`src/rtl/icache_direct.sv`:
```
// Direct-mapped, one-word-per-block instruction cache with a single-outstanding refill FSM.
// Optional hit/miss counters are enabled by defining ICACHE_STATS_EN.
module icache_direct #(
  parameter int SETS  = 16,
  parameter int IDX_W = 4,
  parameter int TAG_W = 26
) (
  input  logic        CLK,
  input  logic        nRST,
  input  logic        imemREN,
  input  logic [31:0] imemaddr,
  input  logic        flush,
  output logic        ihit,
  output logic [31:0] imemload,
  output logic        iREN,
  output logic [31:0] iaddr,
  input  logic        iwait,
  input  logic [31:0] iload
`ifdef ICACHE_STATS_EN
  ,
  output logic [31:0] hit_count,
  output logic [31:0] miss_count
`endif
);

  typedef enum logic {IDLE, FETCH} state_t;

  state_t            state, state_n;
  logic [SETS-1:0]   valid;
  logic [TAG_W-1:0]  tags [SETS];
  logic [31:0]       data [SETS];
  logic [31:0]       miss_addr;

  logic [IDX_W-1:0]  req_idx, fill_idx;
  logic [TAG_W-1:0]  req_tag;
  logic              lookup_hit, start_miss, fill_we;
  logic              unused_addr_bits;

  assign req_idx          = imemaddr[IDX_W+1:2];
  assign req_tag          = imemaddr[31:IDX_W+2];
  assign fill_idx         = miss_addr[IDX_W+1:2];
  assign lookup_hit       = valid[req_idx] && (tags[req_idx] == req_tag);
  assign unused_addr_bits = ^imemaddr[1:0];

  // flush outranks hit, miss and fill; a fill always lands at the latched miss address
  always_comb begin
    state_n    = state;
    ihit       = 1'b0;
    imemload   = '0;
    iREN       = 1'b0;
    iaddr      = '0;
    start_miss = 1'b0;
    fill_we    = 1'b0;
    unique case (state)
      IDLE: begin
        if (imemREN && !flush) begin
          if (lookup_hit) begin
            ihit     = 1'b1;
            imemload = data[req_idx];
          end else begin
            start_miss = 1'b1;
            state_n    = FETCH;
          end
        end
      end
      FETCH: begin
        iREN  = 1'b1;
        iaddr = miss_addr;
        if (flush) begin
          state_n = IDLE;
        end else if (!iwait) begin
          fill_we = 1'b1;
          state_n = IDLE;
        end
      end
    endcase
  end

  always_ff @(posedge CLK) begin
    if (!nRST) begin
      state     <= IDLE;
      valid     <= '0;
      miss_addr <= '0;
    end else begin
      state <= state_n;
      if (flush) begin
        valid <= '0;
      end else if (fill_we) begin
        valid[fill_idx] <= 1'b1;
      end
      if (start_miss) begin
        miss_addr <= {imemaddr[31:2], 2'b00};
      end
    end
  end

  // Tag/data carry no reset; only the valid bits qualify them.
  always_ff @(posedge CLK) begin
    if (nRST && fill_we) begin
      tags[fill_idx] <= miss_addr[31:IDX_W+2];
      data[fill_idx] <= iload;
    end
  end

`ifdef ICACHE_STATS_EN
  always_ff @(posedge CLK) begin
    if (!nRST || flush) begin
      hit_count  <= '0;
      miss_count <= '0;
    end else begin
      if (ihit && (hit_count != '1)) begin
        hit_count <= hit_count + 32'd1;
      end
      if (start_miss && (miss_count != '1)) begin
        miss_count <= miss_count + 32'd1;
      end
    end
  end
`endif

endmodule

```
`config.mk`:
```
export PLATFORM = ihp-sg13g2
export DESIGN_NAME = icache_direct
export DESIGN_NICKNAME = d
export VERILOG_FILES = /design/src/rtl/icache_direct.sv
export SDC_FILE = /design/constraint.sdc
export NUM_CORES = 1
export LEC_CHECK = 0
export BUFFER_PORTS_ARGS = -buffer_cell sg13g2_buf_2
export CAP_MARGIN = 20
export CORE_ASPECT_RATIO = 0.5
export CORE_MARGIN = 20
export CORE_UTILIZATION = 50
export DETAILED_ROUTE_END_ITERATION = 12
export PLACE_DENSITY = 0.66
export RECOVER_POWER = 100
export SYNTH_ARGS = -nofsm -noshare
export SYNTH_HDL_FRONTEND = slang
export SYNTH_SLANG_ARGS = --single-unit
```
`constraint.sdc`:
```
create_clock -name CLK -period 2.39 [get_ports CLK]
set_input_delay 0.1195 -clock CLK [delete_from_list [all_inputs] [get_ports CLK]]
set_output_delay 0.1195 -clock CLK [all_outputs]
set_load 0.02 [all_outputs]
```
# Word level (Yosys, flattened, before mapping)
# Memory sizes are Yosys's and may differ from the RTL's.
# Cells that the tools add are included.
# word_totals
reg_bits	47
ramBits	928
word_cells	41
memories	2
# classes
n_lt_le_gt_ge	3
eq_ne	1
n_mux	23
bitwise	3
reduce_logical	6
# memory_table
name	words	word_bits	read_ports	rd_clocked_by_memory_dff	wr	line	text
data	16	32	1	0	1	31	logic [31:0] data [SETS];
tags	16	26	1	0	1	30	logic [TAG_W-1:0] tags [SETS];
# ops
cell	n
$mux 32	4
$eq 26x26->1	1
$mux 1	16
$or 16x16->16	1
$lt 4x5->1 const B	2
$bmux 1 s4	1
$demux 1 s4	1
$ge 4x1->1 const B	1
$logic_and 1x1->1	4
$not 1->1	2
$pmux 1 s2	1
$reduce_or 2->1	1
$logic_not 1->1	1

# Logic depth before layout (Yosys ltp)
# Gate-level depths: netlist of the first run.
# logic_depth
word_depth	6
depth_mapped	15
ltp_nobuf	8

# Worst setup path before layout of the first run
# OpenSTA, ideal clock, no wires.
# synth_timing
kind	in2out
from	in imemaddr[4]
to	out imemload[22]
arrival_ps	1637
required_time_ps	2271
slack_ps	633
cell_stages	13
cell_sequence	buf_16 buf_16 buf_8 mux4_1 or4_1 and4_1 a22oi_1 and4_1 nand4_1 nor4_2 buf_8 buf_16 and2_1
# synth_via
elab_chain_len	6
word_cells_on_any_way	9
classes_between	eq/ne (1); mux (5); reduce/logical (1); memory (2)
# synth_lines
element	line	text
start: declaration	11	input logic [31:0] imemaddr,
$mem_v2 16x26 or $bmux 1 s4 (tied branches)	-	
$eq 26x26->1 or $mux 1 (tied branches)	42	assign lookup_hit = valid[req_idx] && (tags[req_idx] == req_tag);
$logic_and 1x1->1	42	
$mux 32 (*)	57	if (lookup_hit) begin
$mux 32 (*)	56	if (imemREN && !flush) begin
$mux 32 (*)	54	unique case (state)
end: declaration	14	output logic [31:0] imemload,
# Every way passes the cells marked *; elsewhere a longest branch is shown, timed or not. The select of a mux whose other input is x is not followed.

# Final worst setup path of the first run
# layout_timing
from	mem tags[11][14]
to	out imemload[3]
# layout_via
elab_chain_len	6
# layout_lines
element	line
start: declaration	30
$mem_v2 16x26	-
$eq 26x26->1	42
$logic_and 1x1->1	42
$mux 32	57
$mux 32	56
$mux 32	54
# Every way passes these cells.

==> impl_metrics.tcl, run 1 <==
set metrics [dict create \
    p_clk_share_pct 39.3 \
    fmax_ghz 0.376 \
    clkLatencyLatePin_ns 0.43 \
    cts_tree "built" \
    die_y_microns 330 \
    utilization_pct 61.3 \
    pwr_density_cell_mw_per_mm2 398 \
    netlist_area_sq_mm 0.0843 \
    r2r_start "miss_addr[5]$_SDFFE_PN0P_" \
    path_cells "mux2_1, mux4_1, a221oi_1, xnor2_1, a221oi_1, nand3_1, buf_4, nor4_2, buf_8, buf_2, and2_1, buf_2" \
    cp.required_ns 2.27 \
    drcViolationCount 0 \
    place_hpwl_mm 124 \
    finalCritPeriodShare_pct 111 \
    grt_pass1_vias 30500 \
    fp-row-count 76 \
    holdWs_ns 0.0750 \
    clkSinkCount 975 \
    drive_gt1_share_pct 8.54 \
    worstHoldPathType "input pin to flip-flop" \
    path_clk_slew_ns 0.02 \
    min_period_ns 2.66 \
    power_leakage_nw 4800 \
    cp-start-kind "flip-flop" \
    io_pins 135 \
    finalSetupViolations 54 \
    area_growth_pct 21.3 \
    synth_top_area_share_pct 56.7 \
    drtIter0Drc 1286 \
    dp_worst_setup_slack_ns -0.184 \
    start_util_pct 50.5 \
    drv_fanout 2 \
    relSlewSlack_pct 77.2 \
    power.total_mw 40.6 \
    synth_most_common_cell "mux2_1" \
    power_frac_comb_pct 4.5 \
    gp_congestion 0.472 \
    dp.cells 4306 \
    p_int_mw 34.4 \
    drt-pass1-iter-count 4 \
    arrival_ns 2.54 \
    synth_area_leaders "dfrbpq_1 57%, mux2_1 22%, mux4_1 12%" \
    syn_area_per_cell_sq_um 27.5 \
    synthFlopType "dfrbpq_1" \
    tightestPinTransition_ns 0.572 \
    end_kind "output port" \
    critical_path.max_fanout 9 \
    grt_overflow 0 \
    nNetsFinal 4609 \
    ys_seq_elements 975 \
    syn_inst 3062 \
    grt_antenna_before_repair 1 \
    finalSetupTns_ns -8.27 \
    die-area_sq_mm 0.205 \
    finClkSkew_ns 0.0261 \
    final_cells 4546 \
    htree_levels 5 \
    grt_start_max_net_pins 17 \
    routed_wl_mm 167 \
    outcome "finished, violations left" \
    cts_made_buffers 171 \
    grt_use_total_pct 10.3 \
    dpl_cell_area_sq_mm 0.0935 \
    core_region_area_sq_mm 0.167 \
    yosys-top-cells-count "1,000 x mux2_1, 975 x dfrbpq_1, 258 x mux4_1, 217 x buf_1, 98 x and2_1" \
    rsz0062_at_grt "true" \
    io_buffers 130 \
    n_tap_cell 0 \
    drv_cap 0 \
    p_seq_share_pct 56.2 \
    hold_violations 0 \
    drtAntennaViolNets 0 \
    min-delay-start "imemaddr[13]" \
    fin_area_sq_mm 0.102 \
    cts_buffer_depth 4 \
    layout_setup_ws_ns -0.270 \
    ys.warnings.count 1 \
    peakVddDrop_v 0.0132 \
    regToRegSetupSlack_ns -0.06 \
    setup.worst_path.class "flip-flop to output port" \
    sw_frac_of_total_pct 15.3 \
    grt_pass1_wl_mm 246 \
    chipWidth_microns 621 \
    yosys.area.top_type "dfrbpq_1" \
    violations "fanout limit, setup timing" \
    wl_per_cell_microns 36.7 \
    vias_per_cell 6.13 \
    slowest_delay_ns 0.26 \
    setup.worst_path.start "tags[11][14]$_DFFE_PP_" \
    p_sw_mw 6.21 \
    yosysSeqAreaShare_pct 56.7 \
    slowest_stage "nor4_2" \
    synth_cell_type_count 36 \
    slew_viol_final 0 \
    vias 27900 \
    root_buffer "buf_16" \
]
[timing repair]
item                       4_1_cts  5_1_grt
gates resized for setup          9        8
hold buffers                    55        0
hold endpoints to repair       268        0
setup endpoints to repair       33       35
pin swaps                       12        9
setup buffers                    1        5
[cell families after synthesis]
| group | Yosys count | synth area share (%) |
|---|---|---|
| mux | 1258 | 33.2 |
| xor+xnor | 24 | 0.413 |
| buf+inv | 378 | 4.73 |
| compound gates | 98 | 1.17 |
| other cells | 2 | 0.0172 |
| flops | 975 | 56.7 |
| simple gates | 327 | 3.78 |
[sequential cells by signal, indices dropped and copies added (netlist names)]
register	cells
data	512
tags	416
miss_addr	30
valid	16
state	1
[layer usage]
metal	GRT usage (%)	wire, microns
Metal5	0	0
Metal4	0.138	2730
Metal3	17.7	78600
Metal2	24.2	85600
[cells in the final DEF, fill, tap and decap left out, drive strengths merged, types with 2 or more instances in the layout]
cell type and count:
nand3 51, mux4 258, nor2 29, nand2 26, inv 8, a22oi 36
nor2b 10, mux2 1000, a21oi 18, a21o 4, dfrbpq 975, buf 823
o21ai 36, or4 6, or2 4, tiehi 975, and2 98, nor4 4
and3 38, a221oi 4, and4 6, xnor2 14, tielo 2, nand4 37
nand2b 11, dlygate4sd3 55, xor2 10, nor3 6
[power by group through the flow]
stage	clock (mW)	sequential [mW]	combinational (mW)
3_5_place_dp	0	23.0	1.73
4_1_cts	16.1	22.8	1.80
6_report	16.0	22.8	1.82
5_1_grt	16.7	22.9	1.96
3_3_place_gp	0	23.0	1.71
2_1_floorplan	0	22.9	1.39
[path summary, 6_finish.rpt]
path	cells after the start	end
setup / recovery	12	imemload[3]
hold / removal	4	miss_addr[13]$_SDFFE_PN0P_
setup reg to reg	6	tags[11][18]$_DFFE_PP_
hold reg to reg	2	valid[0]$_SDFFE_PP0P_
[final cells by class]
cell class | instances | area [sq um]
Fill cell | 7636 | 64500
Sequential cell | 975 | 47800
Clock buffer | 177 | 8030
Antenna cell | 1 | 5.44
Clock inverter | 1 | 5.44
Multi-Input combinational cell | 1707 | 32500
Inverter | 7 | 41.7
Timing Repair Buffer | 701 | 6740
Tie cell | 977 | 7090
[worst max-delay path, delay by kind of cell, from the launching register on]
family | cells | cell delay, ns
compound gates | 2 | 0.40
xor+xnor | 1 | 0.15
buf+inv | 4 | 0.53
flops | 1 | 0.18
mux | 2 | 0.31
simple gates | 3 | 0.54
Power figures use the tool's default switching activity.
==> run 2, diff against run 1 <==
--- a/config.mk
+++ b/config.mk
@@ -11,6 +11,7 @@
 export CORE_MARGIN = 20
 export CORE_UTILIZATION = 50
 export DETAILED_ROUTE_END_ITERATION = 12
+export GPL_TIMING_DRIVEN = 0
 export PLACE_DENSITY = 0.66
 export RECOVER_POWER = 100
 export SYNTH_ARGS = -nofsm -noshare
==> constraint.sdc (replaced) <==
create_clock -name CLK -period 3 [get_ports CLK]
set_input_delay 0.15 -clock CLK [delete_from_list [all_inputs] [get_ports CLK]]
set_output_delay 0.15 -clock CLK [all_outputs]
set_load 0.02 [all_outputs]
==> run 2 against run 1 <==
Net effect:
- critical endpoint is now data[7][18]$_DFFE_PP_
- sequential power fell by 20%
- critical path depth did not move
- non-clock buffer count rose by 99
- clock-buffer cell count did not move
- clock power fell by 20%
- via count rose by 6.0%
- the flow finishes with violations (fanout limit)
- design area rose by 0.95%
- clock skew fell by 0.0070 ns
- core utilization rose by 0.58 points
- sequential share of layout area fell by 0.45 points
- worst setup slack improved by 0.37 ns
==> impl_metrics.tcl, run 2 (synthesis gave the netlist of run 1 again) <==
set metrics [dict create \
    end_kind "flip-flop" \
    drv_cap 0 \
    chipWidth_microns 621 \
    nNetsFinal 4708 \
    htree_levels 5 \
    cts_made_buffers 171 \
    drtIter0Drc 1686 \
    root_buffer "buf_16" \
    grt_antenna_before_repair 1 \
    grt_start_max_net_pins 17 \
    use_metal2_pct 29.9 \
    p_sw_mw 5.17 \
    grt_pass1_wl_mm 287 \
    fin_area_sq_mm 0.103 \
    cts_buffer_depth 4 \
    wl_per_cell_microns 44.6 \
    power_frac_comb_pct 5.1 \
    layout_setup_ws_ns 0.0997 \
    mostFrequentLayoutCells "1,000 x mux2_1, 975 x dfrbpq_1, 975 x tiehi" \
    power.total_mw 32.6 \
    place_hpwl_mm 155 \
    finalSetupTns_ns 0 \
    min_period_ns 2.90 \
    die-area_sq_mm 0.205 \
    final_common_cell "mux2_1" \
    largest_register_ffs 512 \
    n_tap_cell 0 \
    grtUsagemetal3_pct 21.6 \
    peakVddDrop_v 0.0101 \
    p_clk_share_pct 39.3 \
    top_register "data" \
    drv_fanout 1 \
    grt_overflow 0 \
    final-seq-area_sq_mm 0.0478 \
    finalCritPeriodShare_pct 96.7 \
    largestRegisters "data x512, tags x416, miss_addr x30" \
    vias 29600 \
    pwr_density_cell_mw_per_mm2 316 \
    io_pins 135 \
    cts_tree "built" \
    outcome "finished, violations left" \
    dpl_cell_area_sq_mm 0.0943 \
    critical_path.max_fanout 8 \
    drt-pass1-iter-count 5 \
    slowest_delay_ns 0.43 \
    clkSinkCount 975 \
    tightestPinTransition_ns 0.647 \
    nFillCells 7611 \
    fp-row-count 76 \
    multi_input_area_sq_mm 0.0325 \
    arrival_ns 3.19 \
    path_clk_slew_ns 0.03 \
    path_cells "buf_1, nand2b_1, nor3_1, and2_1, buf_2, nor2b_1, buf_1, buf_4, buf_1, buf_1, buf_1, mux2_1" \
    cp-start-kind "flip-flop" \
    p_seq_share_pct 55.6 \
    power_leakage_nw 4750 \
    grt_use_total_pct 12.8 \
    cp.required_ns 3.29 \
    clkLatencyLatePin_ns 0.42 \
    hold_violations 0 \
    drtAntennaViolNets 0 \
    worstHoldPathType "input pin to flip-flop" \
    sw_frac_of_total_pct 15.9 \
    fmax_ghz 0.345 \
    gp_congestion 0.469 \
    utilization_pct 61.9 \
    antenna_cells 0 \
    dp_worst_setup_slack_ns -1.86 \
    vias_per_cell 6.36 \
    dr_wl_metal4_mm 6.76 \
    slowest_stage "buf_1" \
    area_growth_pct 22.4 \
    setup.worst_path.class "flip-flop to flip-flop" \
    p_int_mw 27.5 \
    relSlewSlack_pct 74.2 \
    crit_top_cell "buf_1" \
    start_util_pct 50.5 \
    grt_use_metal4_pct 0.556 \
    routed-wl-metal3_mm 96.7 \
    finClkSkew_ns 0.0191 \
    finalSetupViolations 0 \
    core_region_area_sq_mm 0.167 \
    routed_wl_mm 207 \
    violations "fanout limit" \
    grt_pass1_vias 31200 \
    die_y_microns 330 \
    wl_metal2_mm 104 \
    top_usage_layer "Metal2" \
    io_buffers 90 \
    drive_gt1_share_pct 8.12 \
    slew_viol_final 0 \
    drcViolationCount 0 \
]
-- run 2: routing by layer --
metal | vias to the layer above | share of wire, %
Metal1 | 14500 | -
Metal2 | 14200 | 50
Metal3 | 754 | 47
Metal4 | 19 | 3.3
Metal5 | - | 0.060
-- run 2: power by group through the flow --
stage / Sequential (mW) / Clock [mW] / Combinational (mW)
6_report: 18.2 / 12.8 / 1.66
5_1_grt: 18.2 / 13.3 / 1.76
4_1_cts: 18.2 / 12.8 / 1.62
3_5_place_dp: 18.3 / 0 / 1.57
3_3_place_gp: 18.3 / 0 / 1.45
2_1_floorplan: 18.3 / 0 / 1.11
-- run 2: path summary, 6_finish.rpt --
check	start	to	slack (ns)	cells past startpoint
worst max-delay path	state$_SDFF_PN0_	data[7][18]$_DFFE_PP_	0.1	12
worst min-delay path	imemaddr[10]	miss_addr[10]$_SDFFE_PN0P_	0.05	4
worst max register to register	state$_SDFF_PN0_	data[7][18]$_DFFE_PP_	0.1	12
worst min register to register	valid[5]$_SDFFE_PP0P_	valid[5]$_SDFFE_PP0P_	0.28	2
-- run 2: final cells by class --
type | instances | share of cell area, %
clock buffer | 177 | 7.78
buffer | 371 | 3.58
multi-input combinational | 1707 | 31.5
timing repair buffer | 429 | 3.89
tie | 977 | 6.87
sequential | 975 | 46.3
clock inverter | 1 | 0.00528
inverter | 7 | 0.0440
-- run 2: what timing repair did --
action / 4_1_cts / 5_1_grt
endpoints found under the setup margin: 64 / 26
resized for setup: 86 / 16
setup buffers: 3 / 2
pin swaps: 5 / 7
hold buffers: 44 / 0
endpoints found under the hold margin: 200 / 0
-- run 2: worst max-delay path: cells and delay by family, from the launching register on --
| kind | cells | cell delay, ns |
|---|---|---|
| mux | 1 | 0.26 |
| buf+inv | 7 | 1.63 |
| flops | 1 | 0.25 |
| simple gates | 4 | 0.63 |
-- run 2: through the flow --
step | hold WS, ns | instances
detailed placement | 0.273 | 4417
floorplan | 0.261 | 4037
CTS | 0.00000872 | 4642
global route | 0.00489 | 4644
finish | 0.0471 | 4644
global placement | 0.271 | 4127
==> run 3, diff against run 2 <==
--- a/config.mk
+++ b/config.mk
@@ -12,7 +12,7 @@
 export CORE_UTILIZATION = 50
 export DETAILED_ROUTE_END_ITERATION = 12
 export GPL_TIMING_DRIVEN = 0
-export PLACE_DENSITY = 0.66
+export PLACE_DENSITY = 0.69
 export RECOVER_POWER = 100
 export SYNTH_ARGS = -nofsm -noshare
 export SYNTH_HDL_FRONTEND = slang
==> run 3 against run 2 <==
Net effect:
- design area rose by 0.36%
- critical endpoint is now miss_addr[17]$_SDFFE_PN0P_
- worst hold slack improved by 0.034 ns
- first-iteration DRC count fell by 0.65%
- flip-flop and latch count did not move
- sequential share of layout area fell by 0.17 points
- the run still ends with fanout limit unresolved
- total power barely moved
- critical path depth rose by 17
- highest routed layer unchanged
==> impl_metrics.tcl, run 3 (synthesis gave the netlist of run 1 again) <==
set metrics [dict create \
    largestRegisters "data x512, tags x416, miss_addr x30" \
    arrival_ns 3.25 \
    die_y_microns 330 \
    area_growth_pct 22.9 \
    slowest_stage "mux2_1" \
    io_buffers 90 \
    power_frac_comb_pct 5.1 \
    slowest_delay_ns 0.19 \
    slew_viol_final 0 \
    nNetsFinal 4728 \
    setup.worst_path.start "imemaddr[5]" \
    dp.cells 4417 \
    routed_wl_mm 203 \
    drtIter0Drc 1675 \
    clkLatencyLatePin_ns 0.43 \
    cts_made_buffers 171 \
    root_buffer "buf_16" \
    clkSinkCount 975 \
    min_period_ns 2.96 \
    finalSetupTns_ns 0 \
    wl_per_cell_microns 43.6 \
    peakVddDrop_v 0.00952 \
    cts_tree "built" \
    largest_register_ffs 512 \
    path_clk_slew_ns 0.03 \
    r2r_start "state$_SDFF_PN0_" \
    sw_frac_of_total_pct 15.9 \
    die-area_sq_mm 0.205 \
    grt_overflow 0 \
    violations "fanout limit" \
    pwr_density_cell_mw_per_mm2 315 \
    drv_fanout 1 \
    wl_metal2_mm 102 \
    drv_cap 0 \
    grt_pass1_wl_mm 283 \
    fmax_ghz 0.338 \
    final_cells 4664 \
    chipWidth_microns 621 \
    nFillCells 7674 \
    min-delay-start "imemaddr[29]" \
    vias_per_cell 6.37 \
    fin_area_sq_mm 0.104 \
    top_register "data" \
    end_kind "flip-flop" \
    cp.required_ns 3.29 \
    gp_congestion 0.479 \
    crit_top_cell "buf_1" \
    mostFrequentLayoutCells "999 x mux2_1, 975 x dfrbpq_1, 975 x tiehi" \
    p_clk_share_pct 39.3 \
    tightestPinTransition_ns 0.594 \
    io_pins 135 \
    drt-pass1-iter-count 6 \
    drive_gt1_share_pct 8.60 \
    fp-row-count 76 \
    grt_start_max_net_pins 17 \
    start_util_pct 50.5 \
    cts_buffer_depth 4 \
    n_tap_cell 0 \
    grt_use_total_pct 12.5 \
    dpl_cell_area_sq_mm 0.0943 \
    vias 29700 \
    htree_levels 5 \
    place_hpwl_mm 153 \
    finalSetupViolations 0 \
    critical_path.max_fanout 8 \
    outcome "finished, violations left" \
    p_seq_share_pct 55.6 \
    hold_violations 0 \
    finClkSkew_ns 0.0229 \
    drcViolationCount 0 \
    worstHoldPathType "input pin to flip-flop" \
    p_sw_mw 5.18 \
    drtAntennaViolNets 0 \
    holdWs_ns 0.0813 \
    grt_pass1_vias 31200 \
    finalCritPeriodShare_pct 98.5 \
    final_common_cell "mux2_1" \
    p_int_mw 27.5 \
    core_region_area_sq_mm 0.167 \
    grt_antenna_before_repair 0 \
    cp-start-kind "input pin" \
    power_leakage_nw 4720 \
    dr_wl_metal4_mm 8.14 \
    routed-wl-metal3_mm 93.0 \
    relSlewSlack_pct 76.3 \
    setup.worst_path.class "input pin to flip-flop" \
    antenna_cells 0 \
]
[run 3: cell types whose count changed in the layout (fill, tap and decap cells not counted), sizes merged]
cell,delta
dlygate4sd3,+5
buf,+15
[run 3: timing repair]
item,in CTS,in global routing
hold buffers,47,2
setup endpoints to repair,64,58
hold endpoints to repair,211,2
cloned,0,0
gates resized for setup,87,25
setup buffers,15,5
pin swaps,3,6
[run 3: cell type report]
cell class	instances	area, sq um	area share (%)
tie	977	7090	6.85
inverter	7	47.2	0.0456
timing repair buffer	449	4270	4.13
clock buffer	177	8030	7.75
sequential	975	47800	46.1
multi-input combinational	1707	32500	31.4
clock inverter	1	5.44	0.00526
buffer	371	3810	3.68
[run 3: path summary, 6_finish.rpt]
check / to / slack [ns] / depth (start not counted)
max: miss_addr[17]$_SDFFE_PN0P_ / 0.04 / 29
min: miss_addr[29]$_SDFFE_PN0P_ / 0.08 / 4
max reg2reg: data[8][24]$_DFFE_PP_ / 0.21 / 11
min reg2reg: valid[13]$_SDFFE_PP0P_ / 0.29 / 2
[run 3: power by group through the flow]
stage / Sequential (mW) / Clock [mW] / Combinational, mW
after floorplan: 18.3 / 0 / 1.11
after global placement: 18.3 / 0 / 1.45
after detailed placement: 18.3 / 0 / 1.56
after CTS: 18.2 / 12.8 / 1.62
after global routing: 18.2 / 13.3 / 1.77
final: 18.2 / 12.8 / 1.66
[run 3: critical path: cells and delay by family]
| kind | cells | cell delay (ns) |
|---|---|---|
| xor gates and xnor gates | 1 | 0.16 |
| and+or+nand+nor | 4 | 0.59 |
| muxes | 2 | 0.34 |
| buffers and inverters | 22 | 1.98 |
[run 3: per-stage QoR]
stage	power (mW)	util (%)	worst slack, ns
final	32.6	62.1	0.0439
after global routing	33.2	62.1	-0.0427
after CTS	32.6	62.1	0.00606
after detailed placement	19.9	56.5	-1.83
after global placement	19.7	55.3	0.494
after floorplan	19.4	-	1.18
[run 3: layer usage]
layer | part of all wire, % | track usage, % | vias to the layer above
Metal5 | 0.10 | 0.0293 | -
Metal4 | 4.0 | 0.710 | 19
Metal3 | 46 | 20.8 | 860
Metal2 | 50 | 29.4 | 14300
Metal1 | - | - | 14600
